===== src/rtl/mem_ctrl_if.sv =====
// mem_ctrl_if: bundles the core-side request/response signals and the
// word-wide memory request signals of the memory controller.
// The slave modport is the controller; the master modport is its
// environment (core plus memory).
interface mem_ctrl_if #(
  parameter int IADDR_W = 16
);
  // Core side
  logic [IADDR_W-1:0] cpu_addr;
  logic [15:0]        cpu_wdata;
  logic               cpu_read;
  logic               cpu_write;
  logic               cpu_instr_access;
  logic               cpu_read_done;
  logic [15:0]        cpu_rdata;
  logic [31:0]        cpu_instr;
  logic               cpu_busy;
  logic               cpu_cack;
  logic               cpu_ready;
  // Memory side
  logic [IADDR_W:0]   mem_addr;
  logic [15:0]        mem_wdata;
  logic               mem_req;
  logic               mem_we;
  logic               mem_ack;
  logic [15:0]        mem_rdata;

  modport slave (
    input  cpu_addr, cpu_wdata, cpu_read, cpu_write, cpu_instr_access,
           cpu_read_done, mem_ack, mem_rdata,
    output cpu_rdata, cpu_instr, cpu_busy, cpu_cack, cpu_ready,
           mem_addr, mem_wdata, mem_req, mem_we
  );

  modport master (
    output cpu_addr, cpu_wdata, cpu_read, cpu_write, cpu_instr_access,
           cpu_read_done, mem_ack, mem_rdata,
    input  cpu_rdata, cpu_instr, cpu_busy, cpu_cack, cpu_ready,
           mem_addr, mem_wdata, mem_req, mem_we
  );
endinterface


===== src/rtl/mem_ctrl.sv =====
// mem_ctrl: turns the core's level-held read / write / instruction-fetch
// requests into single-word memory transactions. Instructions are built
// from two consecutive 16-bit words (low word first).
// Optional feature: define MEM_CTRL_IBUF_EN to add a one-entry
// instruction buffer (tag + valid) that answers a repeated fetch of the
// last fetched address without touching memory.
module mem_ctrl #(
  parameter int IADDR_W = 16
) (
  input  logic       clk,
  input  logic       rst,
  mem_ctrl_if.slave  bus
);

  typedef enum logic [2:0] {
    S_IDLE,
    S_RD,
    S_WR,
    S_ILO,
    S_IHI,
    S_DONE
  } state_t;

  state_t             state;
  state_t             next_state;
  logic               accept;      // request taken in IDLE this cycle
  logic               ibuf_hit;    // accepted fetch served by the buffer
  logic               ibuf_match;  // buffer holds the requested address
  logic [IADDR_W-1:0] addr_q;      // latched request address
  logic [IADDR_W-1:0] ilo_addr;    // low instruction word, from the request
  logic [IADDR_W-1:0] ihi_addr;    // high instruction word, from the latch

  // Word addresses of an instruction: shift left drops the MSB, and the
  // +1 of the high word only ever sets bit 0, so it wraps modulo 2^IADDR_W.
  assign ilo_addr = {bus.cpu_addr[IADDR_W-2:0], 1'b0};
  assign ihi_addr = {addr_q[IADDR_W-2:0], 1'b1};

  // The memory request is the only combinational output: it follows state.
  assign bus.mem_req = (state == S_RD) || (state == S_WR) ||
                       (state == S_ILO) || (state == S_IHI);

`ifdef MEM_CTRL_IBUF_EN
  logic               ibuf_valid;
  logic [IADDR_W-1:0] ibuf_tag;

  assign ibuf_match = ibuf_valid && (ibuf_tag == bus.cpu_addr);

  // Instruction buffer: loaded by a completed fetch, invalidated by any
  // accepted instruction-space write.
  always_ff @(posedge clk) begin
    if (rst) begin
      ibuf_valid <= 1'b0;
      ibuf_tag   <= '0;
    end else begin
      if (state == S_IHI && bus.mem_ack) begin
        ibuf_valid <= 1'b1;
        ibuf_tag   <= addr_q;
      end
      if (accept && bus.cpu_write && bus.cpu_instr_access) begin
        ibuf_valid <= 1'b0;
      end
    end
  end
`else
  assign ibuf_match = 1'b0;
`endif

  // State register.
  always_ff @(posedge clk) begin
    // NOTE: sequential state uses non-blocking assignments so every
    // register samples the pre-edge values; the combinational block
    // below uses blocking assignments because it is evaluated in order.
    if (rst) begin
      state <= S_IDLE;
    end else begin
      state <= next_state;
    end
  end

  // Next-state decode and acceptance strobes.
  always_comb begin
    // NOTE: every signal gets a default first so no path leaves it
    // unassigned, which would otherwise infer a latch.
    next_state = state;
    accept     = 1'b0;
    ibuf_hit   = 1'b0;
    case (state)
      S_IDLE: begin
        if (bus.cpu_write) begin
          next_state = S_WR;
          accept     = 1'b1;
        end else if (bus.cpu_read && bus.cpu_instr_access) begin
          accept = 1'b1;
          if (ibuf_match) begin
            next_state = S_DONE;
            ibuf_hit   = 1'b1;
          end else begin
            next_state = S_ILO;
          end
        end else if (bus.cpu_read) begin
          next_state = S_RD;
          accept     = 1'b1;
        end
      end
      S_RD, S_WR, S_IHI: begin
        if (bus.mem_ack) next_state = S_DONE;
      end
      S_ILO: begin
        if (bus.mem_ack) next_state = S_IHI;
      end
      S_DONE: begin
        // A buffer hit spends its first DONE cycle with ready still low,
        // so exit is only considered once ready is visible to the core.
        if (bus.cpu_ready &&
            (bus.cpu_read_done || (!bus.cpu_read && !bus.cpu_write))) begin
          next_state = S_IDLE;
        end
      end
      default: next_state = S_IDLE;
    endcase
  end

  // Registered core-side handshake, memory address/data and read results.
  always_ff @(posedge clk) begin
    if (rst) begin
      bus.cpu_rdata <= '0;
      bus.cpu_instr <= '0;
      bus.cpu_busy  <= 1'b0;
      bus.cpu_cack  <= 1'b0;
      bus.cpu_ready <= 1'b0;
      bus.mem_addr  <= '0;
      bus.mem_wdata <= '0;
      bus.mem_we    <= 1'b0;
      addr_q        <= '0;
    end else begin
      bus.cpu_cack  <= accept;
      bus.cpu_busy  <= (next_state == S_RD) || (next_state == S_WR) ||
                       (next_state == S_ILO) || (next_state == S_IHI) ||
                       ibuf_hit;
      bus.cpu_ready <= (next_state == S_DONE) && !ibuf_hit;
      bus.mem_we    <= (next_state == S_WR);

      if (accept) begin
        addr_q        <= bus.cpu_addr;
        bus.mem_wdata <= bus.cpu_wdata;
        if (bus.cpu_write) begin
          bus.mem_addr <= {bus.cpu_instr_access, bus.cpu_addr};
        end else if (bus.cpu_instr_access) begin
          bus.mem_addr <= {1'b1, ilo_addr};
        end else begin
          bus.mem_addr <= {1'b0, bus.cpu_addr};
        end
      end

      if (bus.mem_ack) begin
        case (state)
          S_RD:  bus.cpu_rdata <= bus.mem_rdata;
          S_ILO: begin
            bus.cpu_instr[15:0] <= bus.mem_rdata;
            bus.mem_addr        <= {1'b1, ihi_addr};
          end
          S_IHI: bus.cpu_instr[31:16] <= bus.mem_rdata;
          default: ;
        endcase
      end
    end
  end

endmodule

===== src/flat_wrapper.sv =====
// flat-port wrapper written by rule: the top's interface ports become plain ports
module mem_ctrl_flat 
#(
  parameter int IADDR_W = 16
)
  (clk, rst, bus_cpu_addr, bus_cpu_wdata, bus_cpu_read, bus_cpu_write, bus_cpu_instr_access, bus_cpu_read_done, bus_mem_ack, bus_mem_rdata, bus_cpu_rdata, bus_cpu_instr, bus_cpu_busy, bus_cpu_cack, bus_cpu_ready, bus_mem_addr, bus_mem_wdata, bus_mem_req, bus_mem_we);
  mem_ctrl_if #(.IADDR_W(IADDR_W)) bus_i ();
  input  logic clk;
  input  logic rst;
  input wire logic [$bits(bus_i.cpu_addr)-1:0] bus_cpu_addr;
  input wire logic [$bits(bus_i.cpu_wdata)-1:0] bus_cpu_wdata;
  input wire logic [$bits(bus_i.cpu_read)-1:0] bus_cpu_read;
  input wire logic [$bits(bus_i.cpu_write)-1:0] bus_cpu_write;
  input wire logic [$bits(bus_i.cpu_instr_access)-1:0] bus_cpu_instr_access;
  input wire logic [$bits(bus_i.cpu_read_done)-1:0] bus_cpu_read_done;
  input wire logic [$bits(bus_i.mem_ack)-1:0] bus_mem_ack;
  input wire logic [$bits(bus_i.mem_rdata)-1:0] bus_mem_rdata;
  output wire logic [$bits(bus_i.cpu_rdata)-1:0] bus_cpu_rdata;
  output wire logic [$bits(bus_i.cpu_instr)-1:0] bus_cpu_instr;
  output wire logic [$bits(bus_i.cpu_busy)-1:0] bus_cpu_busy;
  output wire logic [$bits(bus_i.cpu_cack)-1:0] bus_cpu_cack;
  output wire logic [$bits(bus_i.cpu_ready)-1:0] bus_cpu_ready;
  output wire logic [$bits(bus_i.mem_addr)-1:0] bus_mem_addr;
  output wire logic [$bits(bus_i.mem_wdata)-1:0] bus_mem_wdata;
  output wire logic [$bits(bus_i.mem_req)-1:0] bus_mem_req;
  output wire logic [$bits(bus_i.mem_we)-1:0] bus_mem_we;
  assign bus_i.cpu_addr = bus_cpu_addr;
  assign bus_i.cpu_wdata = bus_cpu_wdata;
  assign bus_i.cpu_read = bus_cpu_read;
  assign bus_i.cpu_write = bus_cpu_write;
  assign bus_i.cpu_instr_access = bus_cpu_instr_access;
  assign bus_i.cpu_read_done = bus_cpu_read_done;
  assign bus_i.mem_ack = bus_mem_ack;
  assign bus_i.mem_rdata = bus_mem_rdata;
  assign bus_cpu_rdata = bus_i.cpu_rdata;
  assign bus_cpu_instr = bus_i.cpu_instr;
  assign bus_cpu_busy = bus_i.cpu_busy;
  assign bus_cpu_cack = bus_i.cpu_cack;
  assign bus_cpu_ready = bus_i.cpu_ready;
  assign bus_mem_addr = bus_i.mem_addr;
  assign bus_mem_wdata = bus_i.mem_wdata;
  assign bus_mem_req = bus_i.mem_req;
  assign bus_mem_we = bus_i.mem_we;
  mem_ctrl #(.IADDR_W(IADDR_W)) u_core (.clk(clk), .rst(rst), .bus(bus_i));
endmodule

===== config.mk =====
export PLATFORM = ihp-sg13g2
export DESIGN_NAME = mem_ctrl_flat
export DESIGN_NICKNAME = d
export VERILOG_FILES = /design/src/rtl/mem_ctrl_if.sv /design/src/rtl/mem_ctrl.sv /design/src/flat_wrapper.sv
export SDC_FILE = /design/constraint.sdc
export NUM_CORES = 1
export LEC_CHECK = 0
export ABC_CLOCK_PERIOD_IN_PS = 2100
export BUFFER_PORTS_ARGS = -buffer_cell sg13g2_buf_2
export CELL_PAD_IN_SITES_DETAIL_PLACEMENT = 2
export CELL_PAD_IN_SITES_GLOBAL_PLACEMENT = 2
export CORE_ASPECT_RATIO = 0.8
export CORE_MARGIN = 30
export CORE_UTILIZATION = 25
export DETAILED_ROUTE_END_ITERATION = 6
export GPL_TIMING_DRIVEN = 0
export PLACE_DENSITY_LB_ADDON = 0.1
export SYNTH_ARGS = -nofsm -noshare
export SYNTH_HDL_FRONTEND = slang
export SYNTH_SLANG_ARGS = --single-unit
export TNS_END_PERCENT = 50

===== constraint.sdc =====
create_clock -name clk -period 2.1 [get_ports clk]
set_input_delay 0.42 -clock clk [delete_from_list [all_inputs] [get_ports clk]]
set_output_delay 0.42 -clock clk [all_outputs]
set_load 0.1 [all_outputs]

# Word-level counts from Yosys, hierarchy flattened
# Cells that the tools add are included.
# word_totals
reg_bits,103
inputBits,55
output_inout_bits,86
elab_cells,54
# classes
eq_ne,10
mux,16
n_reduce_logical,17
# ops
cell,count
17-bit two-way mux,5
3-bit two-way mux,6
"3-bit by 2-bit equality test with 1-bit output, second input constant",4
"3-bit equality test, second input constant",4
3-bit case mux with 4 select lines,1
1-bit logical OR,7
"3-bit by 1-bit equality test with 1-bit output, second input constant",2
2-bit AND reduction,3
1-bit two-way mux,4
1-bit logical AND,3
3-bit logical NOT,1
3-bit OR reduction,1
1-bit logical NOT,2

# Depth between registers and ports, before layout
# Gate-level depths: netlist of run 1.
# logic_depth
depth_word,10
depth_mapped,7
depth_no_buf,4

# Least setup slack after synthesis of run 1
# No wires, ideal clock.
# synth_timing
kind,register to output
startpoint,register u_core.state[0]
endpoint,output bus_mem_req
arrival_ns,1.002
required_time_ns,1.680
setup_slack_ns,0.678
path_stages_with_launch,4
n_path_buf,1
path_cell_list,dfrbpq_1 -> buf_8 -> nor2_2 -> xnor2_1
# synth_between
elab_chain_cells,4
elab_cells_between_ends,7
classes_between,eq/ne: 4; reduce/logical: 3
# synth_rtl
item,line,text
from (decl),mem_ctrl.sv:24,state_t state;
from (signal assigned),mem_ctrl.sv:76,state <= next_state;
3-bit by 1-bit equality test with 1-bit output / 3-bit by 2-bit equality test with 1-bit output (equally long branches),mem_ctrl.sv:39,assign bus.mem_req = (state == S_RD) || (state == S_WR) ||
1-bit logical OR (2 in series),mem_ctrl.sv:39,
1-bit logical OR *,mem_ctrl.sv:40,(state == S_ILO) || (state == S_IHI);
to (decl),flat_wrapper.sv:25,output wire logic [$bits(bus_i.mem_req)-1:0] bus_mem_req;
# Mark *: on every way between the ends. The rest lies on a longest branch, timed or not.

# Worst setup path in the final report of run 1
# layout_timing
startpoint,register u_core.state[1]
endpoint,register u_core.addr_q[6]
# layout_between
elab_chain_cells,2
# layout_rtl
item,line,text
3-bit logical NOT,mem_ctrl.sv:87,case (state)
1-bit two-way mux,mem_ctrl.sv:87,
to (signal assigned),mem_ctrl.sv:144,addr_q <= bus.cpu_addr;
to (decl),mem_ctrl.sv:29,logic [IADDR_W-1:0] addr_q;
# No other way between the ends.
# A chain may end at the register's enable or synchronous reset.

==> results.toml, run 1 <==
[critical_path]
worst_r2r_endpoint = "u_core.addr_q[6]"
cpMaxStageDelayCell = "buf_1"
startpoint_type = "register"
critical_path_cell_count = 10
slowest_stage_delay_on_critical_path_ns = 0.29
biggest_fanout_along_the_worst_timing_path = 8
worst_setup_path_endpoint = "u_core.addr_q[6]"
cp.buffers_inverters = 6
worst-endpoint-required_ns = 2.27
critPathArrivalTime_ns = 2.07
setup.worst_path.start = "u_core.state[1]"
worst_r2r_path_depth = 10
timing_worst_setup_path_type = "reg -> reg"
worstPathCellList = "buf_8 -> buf_1 -> nor3_2 -> nor2b_2 -> buf_8 -> buf_1 -> buf_8 -> buf_1 -> nand2_2 -> a21oi_1"
critical-path-top-delay-family = "buffers and inverters"
r2r_start = "u_core.state[1]"
critPathCaptureType = "register"
r2r_slack_ns = 0.20

[clocking]
ctsResizeCount = 0
clockBufferDepth = 2
holdBufCountCts = 0
clock-sinks = 103
clock_tree.root_cell = "buf_8"
clk_pin_slew_worst_paths_ns = 0.03
ctsHtreeMaxLevel = 4
clock_buffers_created_by_tritoncts = 17
cts_tree = "built"
postCtsSetupBuffers = 0
clock_latency_on_the_worst_skew_pair_ns = 0.30

[global_route]
grt_usage_pct = 6.18
grt_antenna_before_repair = 0
first_global_vias = 5047
pin_count_of_the_biggest_net_entering_global_routing = 17
grt_pass1_wl_um = 41400
grt.overflow.total = 0

[pwr]
peakVddDrop_v = 0.00745
power_leakage_nw = 1490
p_per_area_nw_per_um2 = 516

[place]
port_buffers = 138
dp_hpwl_um = 23700
routability_driven_placement_congestion_ratio = 0.514
place_inst = 794
dpl_cell_area_um2 = 11200
pre_cts_slack_ns = 0.199

[synth]
synthDominantCellAreaShare_pct = 56.7
seq_area_frac_synth_pct = 56.7
postSynthRegisterBits = 103
synthesis.area_um2 = 8900
synthesis.yosys.warnings = 1
synth_ff_type = "dfrbpq_1"
yosys-top-cells-area = "dfrbpq_1, nand2_1, a21oi_1"
post_synth_num_cell_types = 29
yosysMostFrequentCell = "nand2_1"
post-synth-top-area-cell = "dfrbpq_1"
syn_avg_cell_area_um2 = 17.2
postSynthCellCount = 518
synth.cells.most_frequent = "nand2_1, dfrbpq_1, a21oi_1"

[finish]
fin_cells = 820
sequential_cell_area_um2 = 5050
syn2layout_area_growth_pct = 34.3
multi_input_area_um2 = 3270
stdcell_area_um2 = 12000
fraction_of_final_layout_cells_with_drive_strength_greater_than_1_pct = 24.9
finish.net_count = 868
diodes = 0
fill_cells = 2433

[sta]
hold_viol = 0
layout_worst_path_cycle_share_pct = 90.6
final.setup.tns_ns = 0
actual_transition_at_the_worst_max_transition_pin_ns = 0.343
final-max-slew-violation-count = 0
drv_fanout = 1
final.min_clock_period_ns = 1.90
final.setup.worst_slack_ns = 0.198
setup_viol_count_final = 0
max_freq_ghz = 0.526
finClkSkew_ns = 0.00289
rsz0062_at_grt = "false"
max-slew-margin-rel_pct = 86.3

[floorplan]
tap_cells = 0
floorplan.die_area_um2 = 62000
core.rowCount = 44
starting_density_of_the_core_pct = 25.4
core-area_um2 = 35000
number_of_top_level_pins = 141
fp.dieH_um = 229
die_w_um = 271

[run]
max_cap_violations = 0

[routing]
detail_route.drc_violations = 0
drt_wl_total_um = 28500
via_count = 4336
via_per_inst = 5.29
wl_per_cell_um = 34.8
detailedRoute.firstIterationViolations = 114
detail_route.first_pass.iterations = 6
antenna_violating_nets_post_route = 0

[outcome]
failed_checks = "fanout limit"
status = "finished, violations left"

[min_path]
hold_path.class = "in -> reg"
cells_on_worst_hold_path = 3
[per-stage QoR]
| stage | power (mW) | utilization (%) | hold slack [ns] |
|---|---|---|---|
| 2_1_floorplan | 3.99 | - | 0.277 |
| 3_3_place_gp | 4.35 | 31.1 | 0.285 |
| 3_5_place_dp | 4.43 | 31.8 | 0.292 |
| 4_1_cts | 6.24 | 34.1 | 0.268 |
| 5_1_grt | 6.40 | 34.1 | 0.270 |
| 6_report | 6.17 | 34.1 | 0.289 |
[flip-flops by register name (all words and copies together) (netlist names)]
register              count
u_core.bus.mem_wdata     16
u_core.bus.cpu_busy       1
u_core.bus.cpu_ready      1
u_core.bus.cpu_instr     32
u_core.bus.cpu_rdata     16
u_core.addr_q            15
u_core.bus.mem_addr      17
u_core.state              3
u_core.bus.cpu_cack       1
u_core.bus.mem_we         1
[how the worst min path moves through the flow]
| stage | slack (ns) | end | startpoint |
|---|---|---|---|
| floorplan | 0.28 | u_core.addr_q[0] | u_core.addr_q[0] |
| global placement | 0.29 | u_core.bus.mem_wdata[15] | u_core.bus.mem_wdata[15] |
| detailed placement | 0.29 | u_core.bus.cpu_instr[28] | u_core.bus.cpu_instr[28] |
| CTS | 0.27 | u_core.bus.mem_wdata[13] | bus_cpu_wdata[13] |
| global route | 0.27 | u_core.bus.cpu_instr[15] | bus_mem_rdata[15] |
| finish | 0.29 | u_core.bus.mem_wdata[13] | bus_cpu_wdata[13] |
[worst reg2reg max path: stages, from the launching register on]
cell and delay (ns):
dfrbpq_1 0.18, buf_8 0.08, buf_1 0.15, nor3_2 0.18, nor2b_2 0.19, buf_8 0.10
buf_1 0.29, buf_8 0.17, buf_1 0.26, nand2_2 0.09, a21oi_1 0.08
[metal layers]
layer / global-route usage [%] / wire (um)
Metal5: 0 / 0
Metal4: 0 / 50
Metal3: 10.2 / 12900
Metal2: 15.0 / 15600
[cell usage in the layout, fill, tap and decap left out]
master      n
a21o_1      1
a21oi_1    87
a21oi_2     1
a22oi_1     2
and2_1      3
and3_1      3
buf_1      49
buf_16     16
buf_2     153
buf_4       8
buf_8      10
dfrbpq_1  103
inv_1      13
mux2_1     15
nand2_1   150
nand2_2    11
nand2b_1    7
nand3_1    47
nand3b_1    1
nand4_1    15
nor2_1      5
nor2_2      1
nor2b_1     2
nor2b_2     2
nor3_1      2
nor3_2      2
o21ai_1     4
or2_1       3
tiehi     103
xnor2_1     1
[final cells by class]
type                            instances  area share (%)
Buffer                                 45            4.67
Clock buffer                           17            6.27
Clock inverter                          9           0.410
Inverter                                4           0.182
Multi-Input combinational cell        365            27.3
Sequential cell                       103            42.2
Tie cell                              103            6.25
Timing Repair Buffer                  174            12.7
[cells by family after synthesis]
family          count (synthesis)  share of synthesized area (%)
simple gates                  254                           23.7
flops                         103                           56.7
compound gates                 95                           9.82
buf+inv                        49                           6.52
mux                            15                           3.06
xor+xnor                        1                          0.163
other cells                     1                         0.0815
[where the power goes]
part,total [mW],switching (mW),internal (mW)
Sequential,2.99,0.0678,2.92
Clock,1.79,0.635,1.15
Combinational,1.39,1.02,0.371
(Power assumes the default switching activity.)
==> run 2: changes to the inputs <==
--- a/config.mk
+++ b/config.mk
@@ -12,9 +12,11 @@
 export CORE_ASPECT_RATIO = 0.8
 export CORE_MARGIN = 30
 export CORE_UTILIZATION = 25
+export CTS_BUF_LIST = sg13g2_buf_4 sg13g2_buf_8 sg13g2_buf_16
 export DETAILED_ROUTE_END_ITERATION = 6
 export GPL_TIMING_DRIVEN = 0
 export PLACE_DENSITY_LB_ADDON = 0.1
+export RECOVER_POWER = 100
 export SYNTH_ARGS = -nofsm -noshare
 export SYNTH_HDL_FRONTEND = slang
 export SYNTH_SLANG_ARGS = --single-unit
==> run 2 against run 1 <==
- the run still ends with fanout limit unresolved
- critical path depth stayed put
- non-clock buffer count stayed put
- power is 1.6% lower
- wire length is 0.14% lower
- first-iteration DRC count is 18% lower
- sequential share of layout area is 1.1 points higher
- via count is 0.16% lower
- clock power hardly changed
==> results.toml, run 2 (synthesis gave the netlist of run 1 again) <==
[sta]
drv_fanout = 1
finClkSkew_ns = 0.00418
setup_viol_count_final = 0
final-max-slew-violation-count = 0
max_freq_ghz = 0.534
final.min_clock_period_ns = 1.87
hold_viol = 0
actual_transition_at_the_worst_max_transition_pin_ns = 0.631
max-slew-margin-rel_pct = 74.8
final.setup.tns_ns = 0
rsz0062_at_grt = "false"
layout_worst_path_cycle_share_pct = 89.2

[finish]
registers.top_by_ff_count = "u_core.bus.cpu_instr"
finish.net_count = 868
diodes = 0
reg_top3 = "u_core.bus.cpu_instr: 32 flops, u_core.bus.mem_addr: 17 flops"
layout.core_utilization_pct = 33.3
largest_register_ff_count = 32
syn2layout_area_growth_pct = 30.9
stdcell_area_um2 = 11700
layout_commonest_cell = "nand2_1"
fraction_of_final_layout_cells_with_drive_strength_greater_than_1_pct = 11.7
layout.cells.most_common_list = "nand2_1, buf_1, dfrbpq_1, tiehi, a21oi_1"

[global_route]
first_global_vias = 5047
gr-usage-metal4_pct = 0
grt.busiest_layer = "Metal2"
grt_antenna_before_repair = 0
grt_usage_pct = 6.18
metal3_resource_use_gr_pct = 10.2
pin_count_of_the_biggest_net_entering_global_routing = 17
grt.overflow.total = 0
grt_pass1_wl_um = 41400
grtUsagemetal2_pct = 15.0

[clocking]
ctsHtreeMaxLevel = 4
cts_tree = "built"
clock_tree.root_cell = "buf_8"
clockBufferDepth = 2
holdBufCountCts = 0
clock_latency_on_the_worst_skew_pair_ns = 0.30
clock_buffers_created_by_tritoncts = 17
ctsResizeCount = 0
clock-sinks = 103
postCtsSetupBuffers = 0
clk_pin_slew_worst_paths_ns = 0.03

[min_path]
cells_on_worst_hold_path = 3
hold_path.class = "in -> reg"

[critical_path]
critical_path_cell_count = 10
critPathArrivalTime_ns = 2.05
critPathCaptureType = "register"
crit_top_cell = "buf_1"
startpoint_type = "register"
r2r_slack_ns = 0.23
setup.worst_path.start = "u_core.state[2]"
timing_worst_setup_path_type = "reg -> reg"
worst-endpoint-required_ns = 2.28
critical-path-top-delay-family = "buffers and inverters"
cpMaxStageDelayCell = "buf_1"
worst_r2r_endpoint = "u_core.bus.mem_addr[2]"
worstPathCellList = "buf_1 -> buf_1 -> nor3_2 -> nor2b_2 -> buf_8 -> buf_1 -> buf_1 -> buf_1 -> nand3_1 -> nand3_1"
r2r_start = "u_core.state[2]"
slowest_stage_delay_on_critical_path_ns = 0.24
biggest_fanout_along_the_worst_timing_path = 8
worst_r2r_path_depth = 10
worst_setup_path_endpoint = "u_core.bus.mem_addr[2]"
cp.buffers_inverters = 6

[routing]
detail_route.drc_violations = 0
antenna_violating_nets_post_route = 0
via_count = 4329
drt_wl_total_um = 28500
detailedRoute.firstIterationViolations = 94
wl_per_cell_um = 34.7
detail_route.first_pass.iterations = 6
via_per_inst = 5.28

[place]
routability_driven_placement_congestion_ratio = 0.514
dp_hpwl_um = 23700
port_buffers = 138
dpl_cell_area_um2 = 11200

[floorplan]
fp.dieH_um = 229
die_w_um = 271
number_of_top_level_pins = 141
core-area_um2 = 35000
tap_cells = 0
starting_density_of_the_core_pct = 25.4
floorplan.die_area_um2 = 62000
core.rowCount = 44

[pwr]
power_leakage_nw = 1490
peakVddDrop_v = 0.00657
p_per_area_nw_per_um2 = 521

[outcome]
failed_checks = "fanout limit"
status = "finished, violations left"

[run]
max_cap_violations = 0
run 2: per-layer routing:
layer / wire (um) / up-vias
Metal1: - / 2316
Metal5: 6 / -
Metal2: 15500 / 1999
Metal3: 12900 / 12
Metal4: 29 / 2
run 2: per-stage QoR:
| stage | setup WS, ns | power [mW] | instances | hold WS (ns) |
|---|---|---|---|---|
| floorplan | 0.678 | 3.99 | 620 | 0.277 |
| global placement | 0.697 | 4.35 | 758 | 0.285 |
| detailed placement | 0.199 | 4.43 | 794 | 0.292 |
| CTS | 0.167 | 6.24 | 820 | 0.268 |
| global route | 0.0952 | 6.31 | 820 | 0.270 |
| finish | 0.227 | 6.07 | 820 | 0.289 |
run 2: report_power, final:
group | total, mW | switching (mW) | internal [mW]
Clock | 1.79 | 0.632 | 1.15
Combinational | 1.30 | 1.00 | 0.296
Sequential | 2.99 | 0.0651 | 2.92
run 2: worst min-delay path, cell delays in order:
cell and delay [ns]:
buf_2 0.06, nand2_1 0.03, a21oi_1 0.05
run 2: final cells by class:
cell class / count / area (um2)
tie cells: 103 / 748
plain buffers: 45 / 448
multi-input cells: 365 / 3230
inverters: 4 / 21.8
repair buffers: 174 / 1360
clock buffers: 17 / 749
fillers: 2484 / 23400
flip-flops and latches: 103 / 5050
clock inverters: 9 / 49.0
run 2: worst min-delay path by stage:
| stage | to | slack [ns] | start |
|---|---|---|---|
| CTS | u_core.bus.mem_wdata[13] | 0.27 | bus_cpu_wdata[13] |
| global placement | u_core.bus.mem_wdata[15] | 0.29 | u_core.bus.mem_wdata[15] |
| floorplan | u_core.addr_q[0] | 0.28 | u_core.addr_q[0] |
| finish | u_core.bus.mem_wdata[13] | 0.29 | bus_cpu_wdata[13] |
| global route | u_core.bus.cpu_instr[15] | 0.27 | bus_mem_rdata[15] |
| detailed placement | u_core.bus.cpu_instr[28] | 0.29 | u_core.bus.cpu_instr[28] |
==> run 3: changes to the inputs <==
--- a/config.mk
+++ b/config.mk
@@ -15,8 +15,9 @@
 export CTS_BUF_LIST = sg13g2_buf_4 sg13g2_buf_8 sg13g2_buf_16
 export DETAILED_ROUTE_END_ITERATION = 6
 export GPL_TIMING_DRIVEN = 0
-export PLACE_DENSITY_LB_ADDON = 0.1
+export PLACE_DENSITY_LB_ADDON = 0.3
 export RECOVER_POWER = 100
+export SLEW_MARGIN = 20
 export SYNTH_ARGS = -nofsm -noshare
 export SYNTH_HDL_FRONTEND = slang
 export SYNTH_SLANG_ARGS = --single-unit
==> run 3 against run 2 <==
- the flow still finishes with violations (fanout limit)
- die area unchanged
- first-iteration DRC count rose by 48%
- sequential cell count stayed put
- register-to-register slack improved by 0.08 ns
- via count is 1.1% higher
- global-route usage shrank 0.11 points
- maximum frequency grew 2.3%
- clock power about the same
- critical endpoint is now bus_mem_req
- largest power group unchanged
==> results.toml, run 3 (synthesis gave the netlist of run 1 again) <==
[sta]
final-max-slew-violation-count = 0
finClkSkew_ns = 0.00372
final.setup.tns_ns = 0
actual_transition_at_the_worst_max_transition_pin_ns = 0.617
setup_viol_count_final = 0
final.min_clock_period_ns = 1.83
drv_fanout = 1
hold_viol = 0
rsz0062_at_grt = "false"
max-slew-margin-rel_pct = 75.4
max_freq_ghz = 0.546
layout_worst_path_cycle_share_pct = 87.2
final.setup.worst_slack_ns = 0.268

[finish]
layout_commonest_cell = "nand2_1"
largest_register_ff_count = 32
registers.top_by_ff_count = "u_core.bus.cpu_instr"
fraction_of_final_layout_cells_with_drive_strength_greater_than_1_pct = 12.2
syn2layout_area_growth_pct = 31.1
finish.net_count = 868
stdcell_area_um2 = 11700
reg_top3 = "u_core.bus.cpu_instr: 32 flops, u_core.bus.mem_addr: 17 flops"
layout.cells.most_common_list = "nand2_1, buf_1, dfrbpq_1, tiehi, a21oi_1"
fill_cells = 2492
diodes = 0

[routing]
via_count = 4377
drt_wl_total_um = 28300
via_per_inst = 5.34
wl_per_cell_um = 34.5
detail_route.first_pass.iterations = 4
detail_route.drc_violations = 0
antenna_violating_nets_post_route = 0
detailedRoute.firstIterationViolations = 139

[global_route]
first_global_vias = 4940
pin_count_of_the_biggest_net_entering_global_routing = 17
grt_antenna_before_repair = 0
grt_pass1_wl_um = 40800
grt_usage_pct = 6.07
grt.overflow.total = 0

[place]
dpl_cell_area_um2 = 11200
pre_cts_slack_ns = 0.233
dp_hpwl_um = 23700
routability_driven_placement_congestion_ratio = 0.531
port_buffers = 138

[pwr]
power_leakage_nw = 1490
p_per_area_nw_per_um2 = 520
finalPower_mw = 6.07
peakVddDrop_v = 0.00560

[clocking]
clockBufferDepth = 2
holdBufCountCts = 0
clock_buffers_created_by_tritoncts = 17
clock-sinks = 103
postCtsSetupBuffers = 0
clock_tree.root_cell = "buf_8"
cts_tree = "built"
ctsHtreeMaxLevel = 4
ctsResizeCount = 0
clock_latency_on_the_worst_skew_pair_ns = 0.30
clk_pin_slew_worst_paths_ns = 0.03

[critical_path]
timing_worst_setup_path_type = "reg -> out"
critPathArrivalTime_ns = 1.41
r2r_slack_ns = 0.31
worst-endpoint-required_ns = 1.68
critPathCaptureType = "output pin"
startpoint_type = "register"
biggest_fanout_along_the_worst_timing_path = 8
worst_r2r_path_depth = 10

[floorplan]
fp.dieH_um = 229
core-area_um2 = 35000
tap_cells = 0
die_w_um = 271
core.rowCount = 44
number_of_top_level_pins = 141
floorplan.die_area_um2 = 62000
starting_density_of_the_core_pct = 25.4

[min_path]
cells_on_worst_hold_path = 3
hold_path.class = "in -> reg"

[run]
max_cap_violations = 0

[outcome]
status = "finished, violations left"
failed_checks = "fanout limit"
## run 3: cell count changes in the layout (fill, tap and decap cells not counted)
cell,previous run,this run
buf_1,148,146
nand2_2,4,6
nand2_1,157,155
buf_4,3,5
## run 3: routing by layer
| metal | track usage (%) | wire [um] | up-vias | part of all wire, % |
|---|---|---|---|---|
| Metal1 | - | - | 2320 | - |
| Metal2 | 15.3 | 15700 | 2025 | 55 |
| Metal3 | 9.62 | 12400 | 32 | 44 |
| Metal4 | 0 | 198 | 0 | 0.70 |
| Metal5 | 0 | 0 | - | 0 |
## run 3: where the power goes
group	switching (mW)	total (mW)	internal (mW)
clock	0.627	1.78	1.15
sequential	0.0658	2.99	2.92
combinational	1.00	1.30	0.299
total	1.69	6.07	4.38
## run 3: through the flow
stage / util [%] / hold WS [ns] / instances
CTS: 34.1 / 0.267 / 820
finish: 33.3 / 0.291 / 820
floorplan: - / 0.277 / 620
detailed placement: 31.8 / 0.293 / 794
global route: 33.3 / 0.260 / 820
global placement: 31.1 / 0.285 / 758
## run 3: worst max-delay path, cell delays in order (launching register included)
cell	delay [ns]
dfrbpq_1	0.18
buf_8	0.07
buf_1	0.14
nor2_1	0.21
xnor2_1	0.23
buf_2	0.28
## run 3: area by class of cell
class	count	area, um2	share of cell area [%]
clock buffers	17	749	6.42
flip-flops and latches	103	5050	43.2
tie cells	103	748	6.40
inverters	4	21.8	0.186
plain buffers	45	463	3.96
clock inverters	9	49.0	0.420
repair buffers	174	1360	11.6
multi-input cells	365	3240	27.8
## run 3: worst paths after layout
kind,start,end
setup / recovery,u_core.state[1],bus_mem_req
hold / removal,bus_cpu_wdata[15],u_core.bus.mem_wdata[15]
setup reg to reg,u_core.state[2],u_core.addr_q[12]
hold reg to reg,u_core.bus.cpu_rdata[15],u_core.bus.cpu_rdata[15]
